$ cat config.mk
export PLATFORM = ihp-sg13g2
export DESIGN_NAME = iir_biquad_df1
export DESIGN_NICKNAME = d
export VERILOG_FILES = /design/src/rtl/iir_biquad_df1_pkg.sv /design/src/rtl/iir_sat_shift.sv /design/src/rtl/iir_biquad_df1.sv
export SDC_FILE = /design/constraint.sdc
export NUM_CORES = 2
export LEC_CHECK = 0
export ABC_CLOCK_PERIOD_IN_PS = 8840
export BUFFER_PORTS_ARGS = -buffer_cell sg13g2_buf_2
export CAP_MARGIN = 5
export CORE_ASPECT_RATIO = 1.2
export CORE_UTILIZATION = 40
export CTS_CLUSTER_DIAMETER = 120
export CTS_CLUSTER_SIZE = 4
export DETAILED_ROUTE_END_ITERATION = 8
export PLACE_DENSITY = 0.67
export SYNTH_ARGS = -nofsm -noshare
export SYNTH_HDL_FRONTEND = slang
export SYNTH_SLANG_ARGS = --single-unit
export TNS_END_PERCENT = 20
$ cat constraint.sdc
create_clock -name clk -period 8.84 [get_ports clk]
set_clock_uncertainty 0.1 [all_clocks]
set_input_delay 2.21 -clock clk [delete_from_list [all_inputs] [get_ports clk]]
set_output_delay 2.21 -clock clk [all_outputs]
set_load 0.05 [all_outputs]
$ cat src/rtl/iir_biquad_df1_pkg.sv
// Shared types for the DF-I biquad: filter-type values common with the coefficient
// model, plus the controller state and coefficient-slot enums.
package iir_biquad_types_pkg;
    typedef enum logic [2:0] {
        FT_LOWPASS,
        FT_HIGHPASS,
        FT_BANDPASS,
        FT_NOTCH,
        FT_ALLPASS
    } filter_type_e;
endpackage

package iir_biquad_df1_pkg;
    import iir_biquad_types_pkg::*;

    typedef filter_type_e biquad_type_t;

    typedef enum logic [1:0] {
        ST_IDLE,
        ST_MAC,
        ST_OUT
    } state_e;

    // Order of the enum is the order the shared multiplier walks the taps.
    typedef enum logic [2:0] {
        CI_B0,
        CI_B1,
        CI_B2,
        CI_A1,
        CI_A2
    } coef_idx_t;
endpackage

$ cat src/rtl/iir_sat_shift.sv
// Arithmetic right shift (truncating) of a wide signed value, then clamp to a
// narrower signed range with a flag when clamping happened.
module iir_sat_shift #(
    parameter int IN_W_P  = 64,
    parameter int OUT_W_P = 32,
    parameter int SHIFT_P = 15
) (
    input  logic signed [IN_W_P-1:0]  data_i,
    output logic signed [OUT_W_P-1:0] data_o,
    output logic                      sat_o
);
    logic signed [IN_W_P-1:0]    shifted;
    logic [IN_W_P-OUT_W_P:0]     top_bits;

    assign shifted  = data_i >>> SHIFT_P;
    assign top_bits = shifted[IN_W_P-1:OUT_W_P-1];

    // In range only when every bit above the output sign bit repeats it.
    always_comb begin
        sat_o  = 1'b0;
        data_o = shifted[OUT_W_P-1:0];
        if (!((&top_bits) || !(|top_bits))) begin
            sat_o  = 1'b1;
            data_o = shifted[IN_W_P-1] ? {1'b1, {(OUT_W_P-1){1'b0}}}
                                       : {1'b0, {(OUT_W_P-1){1'b1}}};
        end
    end
endmodule

$ cat src/rtl/iir_biquad_df1.sv
// Direct Form I biquad with a single time-shared multiplier: one sample in,
// five MAC cycles (b0,b1,b2,a1,a2), one registered output held until accepted.
module iir_biquad_df1
    import iir_biquad_df1_pkg::*;
#(
    parameter int N_BITS_P = 32,
    parameter int Q_BITS_P = 15
) (
    input  logic                       clk,
    input  logic                       rst_n,
    input  logic                       x_valid,
    output logic                       x_ready,
    input  logic signed [N_BITS_P-1:0] x_data,
    output logic                       y_valid,
    input  logic                       y_ready,
    output logic signed [N_BITS_P-1:0] y_data,
    input  logic signed [N_BITS_P-1:0] cr_b0,
    input  logic signed [N_BITS_P-1:0] cr_b1,
    input  logic signed [N_BITS_P-1:0] cr_b2,
    input  logic signed [N_BITS_P-1:0] cr_a1,
    input  logic signed [N_BITS_P-1:0] cr_a2,
    input  logic                       cr_coef_update,
    input  logic                       cr_clear,
    output logic                       sr_overflow
);
    localparam int ACC_W = 2 * N_BITS_P;

    state_e                     state_q;
    coef_idx_t                  idx_q;
    logic                       x_ready_q, y_valid_q, ovf_q, upd_pend_q, clr_pend_q;
    logic signed [N_BITS_P-1:0] b0_q, b1_q, b2_q, a1_q, a2_q;
    logic signed [N_BITS_P-1:0] x0_q, x1_q, x2_q, y1_q, y2_q, y_data_q;
    logic signed [ACC_W-1:0]    acc_q, acc_d, prod_d;
    logic signed [N_BITS_P-1:0] coef_d, opnd_d, sat_data_d;
    logic                       sat_flag_d, upd_now, clr_now;

    assign upd_now = cr_coef_update || upd_pend_q;
    assign clr_now = cr_clear || clr_pend_q;

    // Operand select and accumulate; feedback taps subtract.
    always_comb begin
        coef_d = b0_q;
        opnd_d = x0_q;
        case (idx_q)
            CI_B1:   begin coef_d = b1_q; opnd_d = x1_q; end
            CI_B2:   begin coef_d = b2_q; opnd_d = x2_q; end
            CI_A1:   begin coef_d = a1_q; opnd_d = y1_q; end
            CI_A2:   begin coef_d = a2_q; opnd_d = y2_q; end
            default: begin coef_d = b0_q; opnd_d = x0_q; end
        endcase
        prod_d = ACC_W'(coef_d) * ACC_W'(opnd_d);
        acc_d  = (idx_q == CI_A1 || idx_q == CI_A2) ? acc_q - prod_d : acc_q + prod_d;
    end

    iir_sat_shift #(
        .IN_W_P (ACC_W),
        .OUT_W_P(N_BITS_P),
        .SHIFT_P(Q_BITS_P)
    ) u_sat (
        .data_i(acc_d),
        .data_o(sat_data_d),
        .sat_o (sat_flag_d)
    );

    always_ff @(posedge clk) begin
        if (!rst_n) begin
            state_q    <= ST_IDLE;
            idx_q      <= CI_B0;
            x_ready_q  <= 1'b0;
            y_valid_q  <= 1'b0;
            y_data_q   <= '0;
            ovf_q      <= 1'b0;
            upd_pend_q <= 1'b0;
            clr_pend_q <= 1'b0;
            acc_q      <= '0;
            {b0_q, b1_q, b2_q, a1_q, a2_q} <= '0;
            {x0_q, x1_q, x2_q, y1_q, y2_q} <= '0;
        end else begin
            if (cr_coef_update) upd_pend_q <= 1'b1;
            if (cr_clear)       clr_pend_q <= 1'b1;
            case (state_q)
                ST_IDLE: begin
                    // Loads and clears land before a coincident sample starts MAC.
                    if (upd_now) begin
                        b0_q <= cr_b0;
                        b1_q <= cr_b1;
                        b2_q <= cr_b2;
                        a1_q <= cr_a1;
                        a2_q <= cr_a2;
                        upd_pend_q <= 1'b0;
                    end
                    if (clr_now) begin
                        {x1_q, x2_q, y1_q, y2_q} <= '0;
                        ovf_q      <= 1'b0;
                        clr_pend_q <= 1'b0;
                    end
                    if (x_valid && x_ready_q) begin
                        x0_q      <= x_data;
                        acc_q     <= '0;
                        idx_q     <= CI_B0;
                        x_ready_q <= 1'b0;
                        state_q   <= ST_MAC;
                    end else begin
                        x_ready_q <= 1'b1;
                    end
                end
                ST_MAC: begin
                    acc_q <= acc_d;
                    if (idx_q == CI_A2) begin
                        y_data_q  <= sat_data_d;
                        y_valid_q <= 1'b1;
                        if (sat_flag_d) ovf_q <= 1'b1;
                        state_q   <= ST_OUT;
                    end else begin
                        idx_q <= coef_idx_t'(idx_q + 3'd1);
                    end
                end
                ST_OUT: begin
                    if (y_ready) begin
                        x2_q      <= x1_q;
                        x1_q      <= x0_q;
                        y2_q      <= y1_q;
                        y1_q      <= y_data_q;
                        y_valid_q <= 1'b0;
                        x_ready_q <= 1'b1;
                        state_q   <= ST_IDLE;
                    end
                end
                default: state_q <= ST_IDLE;
            endcase
        end
    end

    assign x_ready     = x_ready_q;
    assign y_valid     = y_valid_q;
    assign y_data      = y_data_q;
    assign sr_overflow = ovf_q;
endmodule

* After elaboration in Yosys (flattened, before gate mapping)
Index checks and enable logic that the tools add are counted.
** Storage, ports and cells
- Logic and storage cells :: 96
- Output and inout bits :: 35
- Flip-flop bits (word level) :: 426
- Bits of input ports :: 198
** Cells by class
- Equality and inequality tests :: 12
- Add/subtract/negate cells :: 3
- Multipliers :: 1
- Reduce and logical (&&, ||, !) cells :: 22
- Multiplexer cells :: 39
** Operators with widths (number)
- $pmux W32 S2 :: 4
- $pmux W32 S4 :: 2
- $mux W32 :: 7
- $mux W64 :: 2
- $pmux W64 S2 :: 1
- $add A64 B64 Y64 :: 1
- $mul A32 B32 Y64 :: 1
- $sub A64 B64 Y64 :: 1
- $reduce_and A18 Y1 :: 1
- $reduce_or A18 Y1 :: 1
- $mux W1 :: 13
- $ne A2 B2 Y1 const B :: 6
- $reduce_and A3 Y1 :: 4
- $reduce_and A2 Y1 :: 5
- $eq A3 B2 Y1 const B :: 2
- $mux W2 :: 3
- $mux W3 :: 2
- $pmux W1 S2 :: 3
- $pmux W2 S3 :: 1
- $pmux W3 S2 :: 1
- $reduce_bool A2 Y1 :: 3
- $logic_or A1 B1 Y1 :: 4
- $reduce_and A4 Y1 :: 1
- $add A3 B1 Y3 const B :: 1
- 7 further kinds :: 7

* Logic depth before layout (Yosys ltp)
- Depth after elaboration :: 11
- Mapped depth :: 89
- Gate-level depth less buffers :: 57

* Hierarchy
A second synthesis with hierarchy kept.
** Unflattened totals
- Cells, all modules :: 12180
- Area total of the unflattened synthesis :: 137589.6 µm²
** Modules (own cells, without submodules)
- iir_biquad_df1 :: times used 1, cells each 12052, area each 136263.3 µm², seq. area each 20869.2 µm²
- iir_sat_shift :: times used 1, cells each 128, area each 1326.3 µm², seq. area each 0.0 µm²

* Least setup slack after synthesis
No wires, ideal clock.
- Kind :: register -> register
- Start :: register idx_q[1]
- End :: register y_data_q[20], in the netlist y_data[20]
- Period minus slack after synthesis :: 9056 ps
- Required time :: 8613 ps
- Buffers on the path :: 29
- Data arrival time :: 8829 ps
- Library setup time :: 127 ps
- Stages on the path, launching flop included :: 85
- Setup slack :: -216 ps
- Cells stage by stage :: dfrbpq_1 > buf_16 > or2_2 > buf_8 > buf_16 > mux2_1 > a221oi_1 > buf_4 > buf_8 > nand4_1 > a21oi_2 > xnor2_1 > xnor2_1 > buf_4 > nand2b_1 > a21oi_1 > or4_1 > a221oi_1 > [... 49 more ...] > a22oi_1 > o21ai_1 > buf_2 > a21oi_2 > o21ai_1 > a21oi_2 > o21ai_1 > a21o_1 > buf_2 > and3_1 > buf_2 > or3_1 > nand4_1 > nor4_2 > nor3_2 > buf_16 > buf_8 > nor3_2
** Between the ends
- Word-level cells in the longest chain between the ends :: 9
- Elaborated cells between the ends (all ways) :: 18
- Those cells by class :: add/sub: 2; mul: 1; eq/ne: 4; mux: 5; reduce/logical: 6
** RTL lines
- start, declared :: line iir_biquad_df1.sv:29 : coef_idx_t idx_q;
- start signal, assigned :: line iir_biquad_df1.sv:115 : idx_q <= coef_idx_t'(idx_q + 3'd1);
- $eq A3 B3 Y1 (tied with other cells) :: line iir_biquad_df1.sv:44, iir_biquad_df1.sv:52, iir_biquad_df1.sv:109
- $pmux W32 S4 :: line iir_biquad_df1.sv:44 : case (idx_q)
- $mul A32 B32 Y64 :: line iir_biquad_df1.sv:51 : prod_d = ACC_W'(coef_d) * ACC_W'(opnd_d);
- $add A64 B64 Y64 / $sub A64 B64 Y64 (equally long branches) :: line iir_biquad_df1.sv:52 : acc_d = (idx_q == CI_A1 || idx_q == CI_A2) ? acc_q - prod_d : acc_q + prod_d;
- $mux W64 :: line iir_biquad_df1.sv:52
- $reduce_or A18 Y1 :: line iir_sat_shift.sv:22 : if (!((&top_bits) || !(|top_bits))) begin
- $logic_not A1 Y1 :: line iir_sat_shift.sv:22
- $logic_or A1 B1 Y1 :: line iir_sat_shift.sv:22
- $mux W32 :: line iir_sat_shift.sv:22
- end signal, assigned :: line iir_biquad_df1.sv:110 : y_data_q <= sat_data_d;
- end, declared :: line iir_biquad_df1.sv:32 : logic signed [N_BITS_P-1:0] x0_q, x1_q, x2_q, y1_q, y2_q, y_data_q;
Parallel ways exist; a longest one is shown, timed or not.
A chain may end at the register's enable or synchronous reset.

* Final worst setup path
- Start :: register idx_q[1]
- End :: register ovf_q, in the netlist sr_overflow
** Between the ends
- Word-level cells in the longest chain between the ends :: 10
- Elaborated cells between the ends (all ways) :: 18
- Those cells by class :: add/sub: 2; mul: 1; eq/ne: 6; mux: 3; reduce/logical: 6
** RTL lines
- $eq A3 B3 Y1 (tied with other cells) :: line iir_biquad_df1.sv:44, iir_biquad_df1.sv:52, iir_biquad_df1.sv:109
- $pmux W32 S4 :: line iir_biquad_df1.sv:44
- $mul A32 B32 Y64 :: line iir_biquad_df1.sv:51
- $add A64 B64 Y64 / $sub A64 B64 Y64 (equally long branches) :: line iir_biquad_df1.sv:52
- $mux W64 :: line iir_biquad_df1.sv:52
- $reduce_or A18 Y1 :: line iir_sat_shift.sv:22
- $logic_not A1 Y1 :: line iir_sat_shift.sv:22
- $logic_or A1 B1 Y1 :: line iir_sat_shift.sv:22
- $ne A2 B2 Y1 (no line)
- $reduce_and A4 Y1 (no line) *
- end signal, assigned :: line iir_biquad_df1.sv:72 : ovf_q <= 1'b0;
- end signal, assigned :: line iir_biquad_df1.sv:94 : ovf_q <= 1'b0;
- end signal, assigned :: line iir_biquad_df1.sv:112 : if (sat_flag_d) ovf_q <= 1'b1;
- end, declared :: line iir_biquad_df1.sv:30 : logic x_ready_q, y_valid_q, ovf_q, upd_pend_q, clr_pend_q;
Every way passes the cells marked *; elsewhere a longest branch is shown, timed or not.

==> impl_metrics.ini <==
[logic_synthesis]
yosysSeqAreaShare_pct = 13.1
synth_common_cells = 2089 x nand2_1, 1732 x xnor2_1, 1315 x o21ai_1
yosys_register_bits = 426
yosysMostFrequentCell = nand2_1
synth_top_flop_cell = dfrbpq_1
syn-mean-instance-area_um2 = 11.6
ys_top_cells_by_area = xnor2_1 16%, dfrbpq_1 13%, nand2_1 9.5%
syn-cell-area_mm2 = 0.159
synthCells = 13664
synth_top_area_cell = xnor2_1
synth_cell_types = 48
synth_top_cell_area_share_pct = 15.8
ys_warn_count = 1

[power_and_ir_drop]
internal-power_uw = 7330
p_leak_uw = 13.6
vdd_drop_max_v = 0.00402
p_sw_share_pct = 36.0
clockPowerShare_pct = 25.9
pwr-share-comb_pct = 49.6
switchingPower_uw = 4130
p_per_area_mw_per_mm2 = 59.5
power_frac_seq_pct = 24.5

[critical_path]
crit_path_top_delay_cell = a221oi_1
cpPeakStageDelay_ps = 460
critical_path_class = reg -> reg
start_kind = register
required_ps = 8940
endpoint_kind = register
cp.arrival_ps = 10350
cpMostUsedCell = o21ai_1
crit_path_max_fanout = 8

[global_routing]
grt_use_total_pct = 12.6
antenna_found_initial = 4
grt_remaining_overflow = 0
grt_pass1_vias = 95269
grt_max_degree = 17
grt_pass1_wl_um = 667000

[cts]
clock-root-buffer = buf_16
cts-htree-levels = 4
tritoncts = built
path_clk_slew_ps = 20
numCtsBuffers = 124
cts.sinks = 426
cts_max_path_buffers = 3
insertion_delay_ps = 370
hold_buffers = 0

[detailed_routing]
route.detailed.drc = 0
first_iter_violations = 8335
wl_um = 455000
routed_via_density = 6.00
drt-wirelength-per-cell_um = 25.7
drtPass1Iterations = 5
vias = 106114
final_antenna_net_count = 0

[placed_design]
place_inst = 17367
hpwl_um = 390000
place_area_mm2 = 0.185
gp_congestion = 0.581
io_buffers = 232
pre_cts_slack_ps = -1590

[timing]
fanout_violations = 1
setup_slack_ps = -1410
rsz0062_at_grt = true
final-hold-violation-count = 0
fin_crit_sh_pct = 116
slew_headroom_pct = 77.6
finalSetupViolCount = 47
period_needed_ps = 10250
hold_slack_ps = 197
fmax_mhz = 97.6
tightest_slew_ps = 563
maxSlewViolCount = 0

[floorplan]
taps = 0
start_util_pct = 40.2
die_h_um = 726
die_x_um = 611
dieArea_mm2 = 0.443
io_pins = 233
core_mm2 = 0.396
rows = 182

[worst_hold_path]
hp-class = reg -> reg

[run_status]
status = finished, violations left
violations = fanout limit, setup timing

[layout]
nets = 17877
drive_gt1_share_pct = 8.13
utilization_pct = 48.8
area_growth_pct = 21.3
stdcell_count = 17697
final_area_mm2 = 0.193

[run]
cap_violations = 0
==> path summary, 6_finish.rpt <==
check	start	to	slack [ps]	cells past startpoint
max	idx_q[1]$_SDFFE_PN0P_	sr_overflow$_SDFFE_PN0P_	-1410	78
min	x2_q[23]$_SDFFE_PN0P_	x2_q[23]$_SDFFE_PN0P_	200	2
max reg2reg	idx_q[1]$_SDFFE_PN0P_	sr_overflow$_SDFFE_PN0P_	-1410	78
min reg2reg	x2_q[23]$_SDFFE_PN0P_	x2_q[23]$_SDFFE_PN0P_	200	2
==> cell usage in the layout, fill, tap and decap left out, drive strengths merged, types with 11 or more instances in the layout <==
| cell type | Yosys | layout |
|---|---|---|
| xor2 | 568 | 568 |
| and3 | 96 | 96 |
| a21o | 392 | 392 |
| nor2b | 129 | 129 |
| dfrbpq | 426 | 426 |
| or3 | 92 | 92 |
| mux4 | 11 | 11 |
| nand4 | 210 | 210 |
| inv | 338 | 340 |
| a221oi | 177 | 177 |
| and4 | 51 | 51 |
| nand3 | 483 | 483 |
| nand2 | 2101 | 2101 |
| nor3 | 225 | 225 |
| nand2b | 212 | 212 |
| nand3b | 42 | 42 |
| and2 | 411 | 411 |
| a22oi | 256 | 256 |
| nor2 | 985 | 985 |
| xnor2 | 1732 | 1732 |
| o21ai | 1315 | 1315 |
| or4 | 25 | 25 |
| a21oi | 1125 | 1125 |
| buf | 1762 | 5368 |
| tiehi | 1 | 426 |
| mux2 | 262 | 262 |
| nor4 | 70 | 70 |
| or2 | 166 | 166 |
==> cell families (layout without fill, tap and decap cells) <==
group                     count (synthesis)  after routing  share of synthesized area [%]
xor gates and xnor gates               2300           2300                           21.0
DFF                                     426            426                           13.1
AOI/OAI and AO/OA                      3265           3265                           20.6
and+or+nand+nor                        5298           5298                           28.2
other                                     1            427                        0.00456
buffers and inverters                  2101           5708                           13.8
muxes                                   273            273                           3.27
==> critical path, delay by kind of cell (launching register included) <==
| family | cells | cell delay, ps |
|---|---|---|
| DFF | 1 | 230 |
| muxes | 1 | 170 |
| and+or+nand+nor | 12 | 1620 |
| xor gates and xnor gates | 9 | 1410 |
| AOI/OAI and AO/OA | 35 | 4280 |
| buffers and inverters | 21 | 2240 |
==> flip-flops by register name, indices dropped and copies added, names as in the netlist, 2 cells and up <==
| name | cells |
|---|---|
| acc_q | 64 |
| y2_q | 32 |
| state_q | 2 |
| b0_q | 32 |
| b2_q | 32 |
| a1_q | 32 |
| b1_q | 32 |
| x1_q | 32 |
| y_data | 32 |
| x0_q | 32 |
| a2_q | 32 |
| x2_q | 32 |
| y1_q | 32 |
| idx_q | 3 |
==> routing by layer <==
layer   routed length [µm]  global-route usage [%]  vias up  part of all wire (%)
Metal1                   -                       -    53123                     -
Metal2              223000                    32.0    47812                    49
Metal3              180000                    18.2     5109                    40
Metal4               51000                    1.68       70                    11
Metal5                 631                       0        -                  0.14
==> power by group through the flow <==
stage	clock [µW]	combinational, µW	sequential (µW)
after floorplan	0	3690	2780
after global placement	0	5370	2820
after detailed placement	0	5440	2820
after CTS	2960	5540	2800
after global routing	3040	6190	2810
final	2970	5690	2810
==> metrics by stage <==
| stage | TNS, ps | total power, µW |
|---|---|---|
| global route | -77780 | 12100 |
| finish | -51060 | 11500 |
| detailed placement | -59910 | 8260 |
| CTS | -41970 | 11300 |
| floorplan | -2540 | 6470 |
| global placement | -53430 | 8190 |
==> repair_timing <==
| item | 4_1_cts | 5_1_grt |
|---|---|---|
| hold endpoints to repair | 0 | 0 |
| resized for setup | 34 | 121 |
| pin swaps | 99 | 229 |
| setup buffers | 74 | 122 |
| endpoints found under the setup margin | 46 | 51 |
| gates cloned | 0 | 0 |
==> area by class of cell <==
| type | count | area (µm²) |
|---|---|---|
| Timing Repair Buffer | 5227 | 44600 |
| Inverter | 338 | 1890 |
| Multi-Input combinational cell | 11136 | 117000 |
| Clock inverter | 2 | 10.9 |
| Sequential cell | 426 | 20900 |
| Fill cell | 24464 | 203000 |
| Clock buffer | 141 | 5940 |
| Tie cell | 426 | 3090 |
| Antenna cell | 1 | 5.44 |
Note: power is estimated with default switching activity, not from simulation.
